## src/rtl/pipeline_pkg.sv

```systemverilog
// Shared arbiter types: FSM state encoding and a constant-width helper.
// Latency: n/a (types and constant functions only).
// Backpressure: n/a.
package pipeline_pkg;

  typedef enum logic {
    ARB_IDLE   = 1'b0,
    ARB_LOCKED = 1'b1
  } arb_state_t;

  // Ceiling log2 for deriving index widths from a requester count.
  function automatic int clog2(input int n);
    int r;
    int v;
    r = 0;
    v = 1;
    while (v < n) begin
      v = v * 2;
      r = r + 1;
    end
    return r;
  endfunction

endpackage

```

## src/rtl/pipeline_rr_arbiter_select.sv

```systemverilog
// Rotating find-first-set: first asserted req at or after ptr, wrapping mod NUM_REQ.
// Latency: purely combinational.
// Backpressure: none; caller gates the grant with its own load enable.
module rr_priority_select
  import pipeline_pkg::*;
#(
  parameter  int NUM_REQ  = 4,
  localparam int ID_WIDTH = clog2(NUM_REQ)
) (
  input  logic [NUM_REQ-1:0]  req,
  input  logic [ID_WIDTH-1:0] ptr,
  output logic [NUM_REQ-1:0]  gnt,
  output logic [ID_WIDTH-1:0] idx,
  output logic                found
);

  logic [ID_WIDTH:0]   cand;
  logic [ID_WIDTH-1:0] cand_idx;

  // Walk ptr, ptr+1, ... with one extra bit so the wrap works for any NUM_REQ.
  always_comb begin
    gnt      = '0;
    idx      = '0;
    found    = 1'b0;
    cand     = '0;
    cand_idx = '0;
    for (int k = 0; k < NUM_REQ; k++) begin
      cand = {1'b0, ptr} + (ID_WIDTH+1)'(k);
      if (cand >= (ID_WIDTH+1)'(NUM_REQ)) begin
        cand = cand - (ID_WIDTH+1)'(NUM_REQ);
      end
      cand_idx = cand[ID_WIDTH-1:0];
      if (!found && req[cand_idx]) begin
        found = 1'b1;
        idx   = cand_idx;
      end
    end
    if (found) begin
      gnt[idx] = 1'b1;
    end
  end

endmodule

```

## src/rtl/pipeline_rr_arbiter.sv

```systemverilog
// Packet-granular round-robin arbiter feeding one registered valid/ready stage, tagging beats with requester id.
// Latency: 1 cycle from u_valid&u_ready to d_valid; 1 beat/cycle with no gap between packets.
// Backpressure: while d_valid=1 and d_ready=0 the output register holds and every u_ready is 0.
module pipeline_rr_arbiter
  import pipeline_pkg::*;
#(
  parameter  int NUM_REQ    = 4,
  parameter  int DATA_WIDTH = 32,
  localparam int ID_WIDTH   = clog2(NUM_REQ)
) (
  input  logic                          clk,
  input  logic                          rst_n,
  input  logic [NUM_REQ*DATA_WIDTH-1:0] u_data,
  input  logic [NUM_REQ-1:0]            u_valid,
  input  logic [NUM_REQ-1:0]            u_last,
  output logic [NUM_REQ-1:0]            u_ready,
  output logic [DATA_WIDTH-1:0]         d_data,
  output logic [ID_WIDTH-1:0]           d_id,
  output logic                          d_last,
  output logic                          d_valid,
  input  logic                          d_ready
);

  arb_state_t            state;
  logic [ID_WIDTH-1:0]   rr_ptr;
  logic [ID_WIDTH-1:0]   lock_id;
  logic [ID_WIDTH-1:0]   sel;
  logic [ID_WIDTH-1:0]   sel_next;
  logic [ID_WIDTH:0]     sel_inc;
  logic [ID_WIDTH-1:0]   ps_idx;
  logic [NUM_REQ-1:0]    ps_gnt;
  logic                  ps_found;
  logic                  grant_active;
  logic                  load_en;
  logic                  transfer;
  logic                  sel_last;
  logic [DATA_WIDTH-1:0] sel_data;

  rr_priority_select #(
    .NUM_REQ (NUM_REQ)
  ) u_select (
    .req   (u_valid),
    .ptr   (rr_ptr),
    .gnt   (ps_gnt),
    .idx   (ps_idx),
    .found (ps_found)
  );

  // Idle picks the next valid requester in rotation; a locked packet keeps its owner even through bubbles.
  always_comb begin
    sel          = ps_idx;
    grant_active = ps_found;
    if (state == ARB_LOCKED) begin
      sel          = lock_id;
      grant_active = 1'b1;
    end
  end

  assign load_en  = d_ready | ~d_valid;
  assign transfer = load_en & u_valid[sel] & grant_active;
  assign sel_last = u_last[sel];
  assign sel_data = u_data[int'(sel)*DATA_WIDTH +: DATA_WIDTH];

  // Next rotation start is the requester after the one finishing its packet.
  assign sel_inc  = {1'b0, sel} + (ID_WIDTH+1)'(1);
  assign sel_next = (sel_inc == (ID_WIDTH+1)'(NUM_REQ)) ? '0 : sel_inc[ID_WIDTH-1:0];

  // Only the current owner sees ready, and only when the output stage can take a beat.
  always_comb begin
    u_ready = '0;
    if (load_en && grant_active) begin
      if (state == ARB_IDLE) begin
        u_ready = ps_gnt;
      end else begin
        u_ready[lock_id] = 1'b1;
      end
    end
  end

  // Grant FSM: lock on a non-last first beat, release and rotate on the last beat.
  always_ff @(posedge clk or negedge rst_n) begin
    if (!rst_n) begin
      state   <= ARB_IDLE;
      rr_ptr  <= '0;
      lock_id <= '0;
    end else if (transfer) begin
      case (state)
        ARB_IDLE: begin
          if (sel_last) begin
            rr_ptr <= sel_next;
          end else begin
            state   <= ARB_LOCKED;
            lock_id <= sel;
          end
        end
        ARB_LOCKED: begin
          if (sel_last) begin
            state  <= ARB_IDLE;
            rr_ptr <= sel_next;
          end
        end
        default: state <= ARB_IDLE;
      endcase
    end
  end

  // Output register: refill whenever empty or drained, keep payload during bubbles.
  always_ff @(posedge clk or negedge rst_n) begin
    if (!rst_n) begin
      d_valid <= 1'b0;
      d_data  <= '0;
      d_id    <= '0;
      d_last  <= 1'b0;
    end else if (load_en) begin
      d_valid <= transfer;
      if (transfer) begin
        d_data <= sel_data;
        d_id   <= sel;
        d_last <= sel_last;
      end
    end
  end

endmodule

```

## config.mk

```make
export PLATFORM = ihp-sg13g2
export DESIGN_NAME = pipeline_rr_arbiter
export DESIGN_NICKNAME = d
export VERILOG_FILES = /design/src/rtl/pipeline_pkg.sv /design/src/rtl/pipeline_rr_arbiter_select.sv /design/src/rtl/pipeline_rr_arbiter.sv
export SDC_FILE = /design/constraint.sdc
export NUM_CORES = 1
export LEC_CHECK = 0
export BUFFER_PORTS_ARGS = -buffer_cell sg13g2_buf_2
export CAP_MARGIN = 15
export CORE_MARGIN = 25
export CORE_UTILIZATION = 40
export CTS_BUF_LIST = sg13g2_buf_4 sg13g2_buf_8
export CTS_CLUSTER_SIZE = 7
export DETAILED_ROUTE_END_ITERATION = 8
export GPL_TIMING_DRIVEN = 0
export PLACE_DENSITY = 0.71
export SLEW_MARGIN = 10
export SYNTH_ARGS = -nofsm -noshare
export SYNTH_HDL_FRONTEND = slang
export SYNTH_SLANG_ARGS = --single-unit
```

## constraint.sdc

```tcl
create_clock -name clk -period 5 [get_ports clk]
set_input_delay 1.25 -clock clk [delete_from_list [all_inputs] [get_ports clk]]
set_output_delay 1.25 -clock clk [all_outputs]
set_load 0.02 [all_outputs]
```

==> metrics.txt, run 1 <==
slowest CP cell buf_1; synthesized cell area about 5200 um^2; delay-heaviest family, CP buffers and inverters; P_leak slightly below 400 nW; Routed WL per cell about 36 um; root buffer selected by CTS buf_4; chip width ~160 um; CP Class in2out; vias in the first global route 2,843; row cnt 29; r2r startpoint rr_ptr[0]; Combinational Power Share 0.614; Final Max Slew Viols 0; max-cap viol count 0; R2R cell count 12; switch share 0.3033; Final ANT Viol Nets 0; clock latency on the worst-skew pair approximately 0.23 ns; DRC violations left 0; Pint 1.618 mW; Taps Inserted 0; final hold vios 0; largest net degree at the start of global routing 9; total track usage 0.07688; worst min-delay path startpoint d_last; hold-critical path depth 1; CP Launch Type primary input; Tot Pwr approximately 2.3 mW; minimum clock period about 4.3 ns; commonest non-fill, non-tap cell in the layout buf_2; H-Tree Depth 3; PwrDens around 320 nW/um^2; slowest cell delay on critical path about 0.24 ns; outcome complete, no violations; period utilization 0.8685; CTS resizes 0; Cell Chain, Critical Path buf_2 -> buf_4 -> buf_1 -> nand2b_1 -> a21o_1 -> a21oi_2 -> o21ai_1 -> buf_4 -> buf_1 -> buf_4 -> buf_1 -> and2_1 -> buf_2; die area 27,060 um^2; Post-DP HPWL around 14,000 um; synth unique cells 34; sequential power share 0.323; pins over their fanout limit 0; vias per cell approximately 6.0; TritonCTS Sinks 41; # IOs around 180; HP Class reg2reg; I/O Buffers about 180; RSZ-0062 raised after global routing false; DR iter-0 viols 230; first-pass GRT wire length 22,100 um; DR vias ~2,600; CTS max path bufs 2; DRT Wirelength roughly 16,000 um; Syn-to-layout area delta 37.16%; clock buffer count from CTS 9; switching power about 700 uW; share of layout cells above drive strength 1 0.4909; clock-pin slew on the worst setup and hold paths 0.04 ns; CTS tree built; total nets after synthesis approximately 360; final-stage net count between 500 and 600; Setup crit end kind output port; Slew @ Worst Pin ~0.39 ns; initial antenna violation count 0; most frequent cells in the layout 180 x buf_2, 41 x dfrbpq_1, 35 x mux2_1; clock share of power 0.063; Worst Path Arrival 3.09 ns; synthesized flop and latch total 41; Fin Clk Skew around 0.0057 ns; Post-Syn Area per Cell ~24 um^2; f_max between 0.2 and 0.25 GHz; CP required 3.75 ns; sum of negative setup slack 0 ns; die height about 160 um; DRT Pass-1 Iters 4; final setup vio count 0; RR Endpoint d_data[28]; WP buf/inv 8; core footprint between 10,000 and 15,000 um^2; Synth Warn # 1; Setup Fix Bufs, Post-CTS 0; grt total ovfl 0; CP max FO 8; VDD IR max 0.003487 V; R2R Setup Slk 2.64 ns; Rel. slew slack 0.8438; WHS 0.3138 ns; cts hold-fix bufs 0; Placer Congestion 0.6112; register area share after synthesis 0.3830; Post-Syn Instances around 220; number of diodes 0; Initial Utilization 0.4205; hold worst-path end d_last
[power by group through the flow]
| stage | clock (mW) | combinational, mW | sequential [mW] |
|---|---|---|---|
| global route | 0.165 | 1.51 | 0.764 |
| finish | 0.147 | 1.43 | 0.751 |
| floorplan | 0 | 1.00 | 0.826 |
| global placement | 0 | 1.37 | 0.752 |
| CTS | 0.152 | 1.44 | 0.753 |
| detailed placement | 0 | 1.43 | 0.756 |
[cell usage after synthesis]
cell,n,area [um^2]
mux2_1,35,635.0
a22oi_1,1,10.85
buf_2,3,27.22
nor2_1,8,58.06
and2_1,4,36.29
and3_1,1,12.70
mux4_1,32,1219
nor4_1,1,10.89
nor2b_1,4,36.29
a21o_1,6,76.20
nand2b_1,9,81.65
xnor2_1,1,14.52
or2_2,1,10.89
nor3_2,1,16.33
buf_4,5,72.58
a21o_2,1,14.52
a221oi_1,3,43.55
nand2b_2,1,14.52
inv_1,4,21.77
mux2_2,7,139.7
buf_8,5,117.9
buf_1,1,7.258
nand2_1,7,50.80
nand3b_1,3,38.10
nor3_1,6,54.43
dfrbpq_1,41,2009
inv_4,2,21.77
nand3_1,2,18.14
and4_1,1,14.52
a21oi_2,1,14.52
a21oi_1,10,90.72
buf_16,3,136.1
or2_1,3,27.22
o21ai_1,10,90.72
[metal layers]
metal | up-vias | global-route usage | share of wire | wire (um)
Metal1 | 1349 | - | - | -
Metal2 | 1199 | 0.1975 | 0.55 | 8679
Metal3 | 77 | 0.1170 | 0.43 | 6767
Metal4 | 0 | 0.002208 | 0.028 | 444
Metal5 | - | 0 | 0 | 0
[through the flow]
step                setup WS (ns)  instances  utilization  instance area, um^2
CTS                        0.6242        440       0.5768                 7192
detailed placement         0.6339        424       0.5632                 7024
finish                     0.6577        440       0.5768                 7192
floorplan                   1.552        223            -                 5244
global route               0.4512        440       0.5768                 7192
global placement            1.270        400       0.5493                 6849
[sequential cells by signal (all words and copies together), names as in the netlist]
signal and count:
d_id 2, d_last 1, d_data 32, lock_id 2
d_valid 1, state 1, rr_ptr 2
[worst register-to-register path: stages, from the launching register on]
cell	delay, ns
dfrbpq_1	0.23
buf_8	0.10
buf_1	0.16
nand2b_1	0.12
o21ai_1	0.09
a21o_1	0.17
o21ai_1	0.21
buf_4	0.18
buf_1	0.24
buf_4	0.19
buf_1	0.23
mux4_1	0.21
mux2_1	0.12
[worst max path at each step]
stage                  to  slack, ns       start  depth (start not counted)
3_5_place_dp   u_ready[1]       0.63  u_valid[2]                         13
3_3_place_gp   u_ready[1]       1.27  u_valid[2]                         10
6_report       u_ready[1]       0.66  u_valid[2]                         13
5_1_grt        u_ready[1]       0.45  u_valid[2]                         13
2_1_floorplan  u_ready[2]       1.55  u_valid[2]                          8
4_1_cts        u_ready[1]       0.62  u_valid[2]                         13
[final cells by class]
class,count,area (um^2)
Fill cell,676,5278
Multi-Input combinational cell,159,2830
Sequential cell,41,2009
Timing Repair Buffer,201,1780
Buffer,17,361.1
Clock buffer,9,130.6
Inverter,6,43.55
Clock inverter,7,38.10
[cells by family after synthesis]
logic type             after synthesis  share of synthesized area
AO/OA/AOI/OAI                       32                    0.06505
AND/OR/NAND/NOR                     52                    0.09170
multiplexers                        74                     0.3803
flip-flops                          41                     0.3830
buffers and inverters               23                    0.07716
XOR/XNOR                             1                   0.002768
Power figures use the tool's default switching activity.
==> run 2: changes to the inputs <==
GPL_TIMING_DRIVEN = unset   (was 0)
==> metrics.txt, run 2 (synthesis results as in run 1) <==
clock-pin slew on the worst setup and hold paths around 0.04 ns; grt total ovfl 0; GR Util Metal4 0.003226; clock latency on the worst-skew pair 0.23 ns; most frequent cells in the layout 178 x buf_2, 41 x dfrbpq_1, 35 x mux2_1; grt Metal2 use 0.1810; core footprint 12,470 um^2; CP Launch Type primary input; Rel. slew slack 0.8467; row cnt 29; share of layout cells above drive strength 1 0.4685; I/O Buffers 178; pins over their fanout limit 0; Post-DP HPWL between 10,000 and 15,000 um; DRT Pass-1 Iters 4; total track usage 0.07294; commonest non-fill, non-tap cell in the layout buf_2; DRT Wirelength between 15,000 and 20,000 um; VDD IR max 0.003665 V; Syn-to-layout area delta 31.14%; multi-input logic area 2830 um^2; Final Max Slew Viols 0; f_max 0.2781 GHz; PwrDens around 320 nW/um^2; CP max FO 8; CTS tree built; Placer Congestion 0.6087; DRC violations left 0; HP Class reg2reg; Final Instance Area 6877 um^2; Fin Clk Skew just over 0.008 ns; max reg flops 32; Setup Fix Bufs, Post-CTS 0; max-cap viol count 0; DR vias approximately 2,600; busiest grt layer Metal2; final-stage net count ~560; CTS resizes 0; period utilization 0.7191; first-pass GRT wire length between 20,000 and 25,000 um; Final ANT Viol Nets 0; CP Class in2out; RSZ-0062 raised after global routing false; CTS max path bufs 2; Tot Pwr between 2 and 2.5 mW; Routed WL per cell approximately 36 um; vias per cell 6.075; Setup crit end kind output port; initial antenna violation count 0; Fill cells 679; final hold vios 0; root buffer selected by CTS buf_4; sum of negative setup slack 0 ns; Slew @ Worst Pin around 0.38 ns; Taps Inserted 0; Metal3 Use GR 0.1150; final setup vio count 0; Top reg by flops d_data; cts hold-fix bufs 0; largest net degree at the start of global routing 9; die area between 20,000 and 30,000 um^2; CP required roughly 3.8 ns; minimum clock period approximately 3.6 ns; die height approximately 160 um; Seq. cell area around 2000 um^2; clock buffer count from CTS 9; # IOs roughly 180; H-Tree Depth 3; vias in the first global route 2,782; P_leak approximately 400 nW; chip width between 150 and 200 um; number of diodes 0; DR iter-0 viols just over 200; outcome complete, no violations; TritonCTS Sinks between 40 and 50; Worst Path Arrival roughly 2.4 ns; placed cell areas 6708 um^2; Initial Utilization 0.4205
[run 2: power breakdown]
| part | internal [mW] | switching, mW | total, mW |
|---|---|---|---|
| Clock | 0.0703 | 0.0772 | 0.148 |
| Combinational | 0.736 | 0.537 | 1.27 |
| Sequential | 0.692 | 0.0594 | 0.752 |
[run 2: cell type report]
class	instances	area share
Multi-Input combinational cell	159	0.4116
Sequential cell	41	0.2921
Timing Repair Buffer	207	0.2654
Clock buffer	9	0.01900
Inverter	6	0.006332
Clock inverter	7	0.005541
[run 2: through the flow]
step | instances | setup slack, ns | hold slack (ns) | util
after floorplan | 223 | 1.552 | 0.3259 | -
after global placement | 413 | 1.461 | 0.3029 | 0.5379
after detailed placement | 413 | 1.360 | 0.3044 | 0.5379
after CTS | 429 | 1.410 | 0.3210 | 0.5514
after global routing | 429 | 1.319 | 0.3345 | 0.5514
final | 429 | 1.405 | 0.3172 | 0.5514
[run 2: worst max-delay path, stage by stage]
cell and delay (ns):
buf_2 0.06, buf_1 0.16, a21oi_1 0.13, a221oi_1 0.27, buf_1 0.27, nor3_1 0.08, buf_2 0.12
[run 2: layer usage]
metal | up-vias | wire (um)
Metal5 | - | 0
Metal3 | 59 | 6634
Metal4 | 0 | 369
Metal1 | 1325 | -
Metal2 | 1222 | 8369
[run 2: path summary, 6_finish.rpt]
kind | endpoint | cells past startpoint | slack, ns | from
max | u_ready[2] | 7 | 1.40 | u_valid[1]
min | d_last | 1 | 0.32 | d_last
max reg2reg | d_data[11] | 11 | 2.48 | state
min reg2reg | d_last | 1 | 0.32 | d_last
max in group asynchronous | rr_ptr[0] | 4 | 3.08 | rst_n
min in group asynchronous | d_data[18] | 1 | 1.26 | rst_n
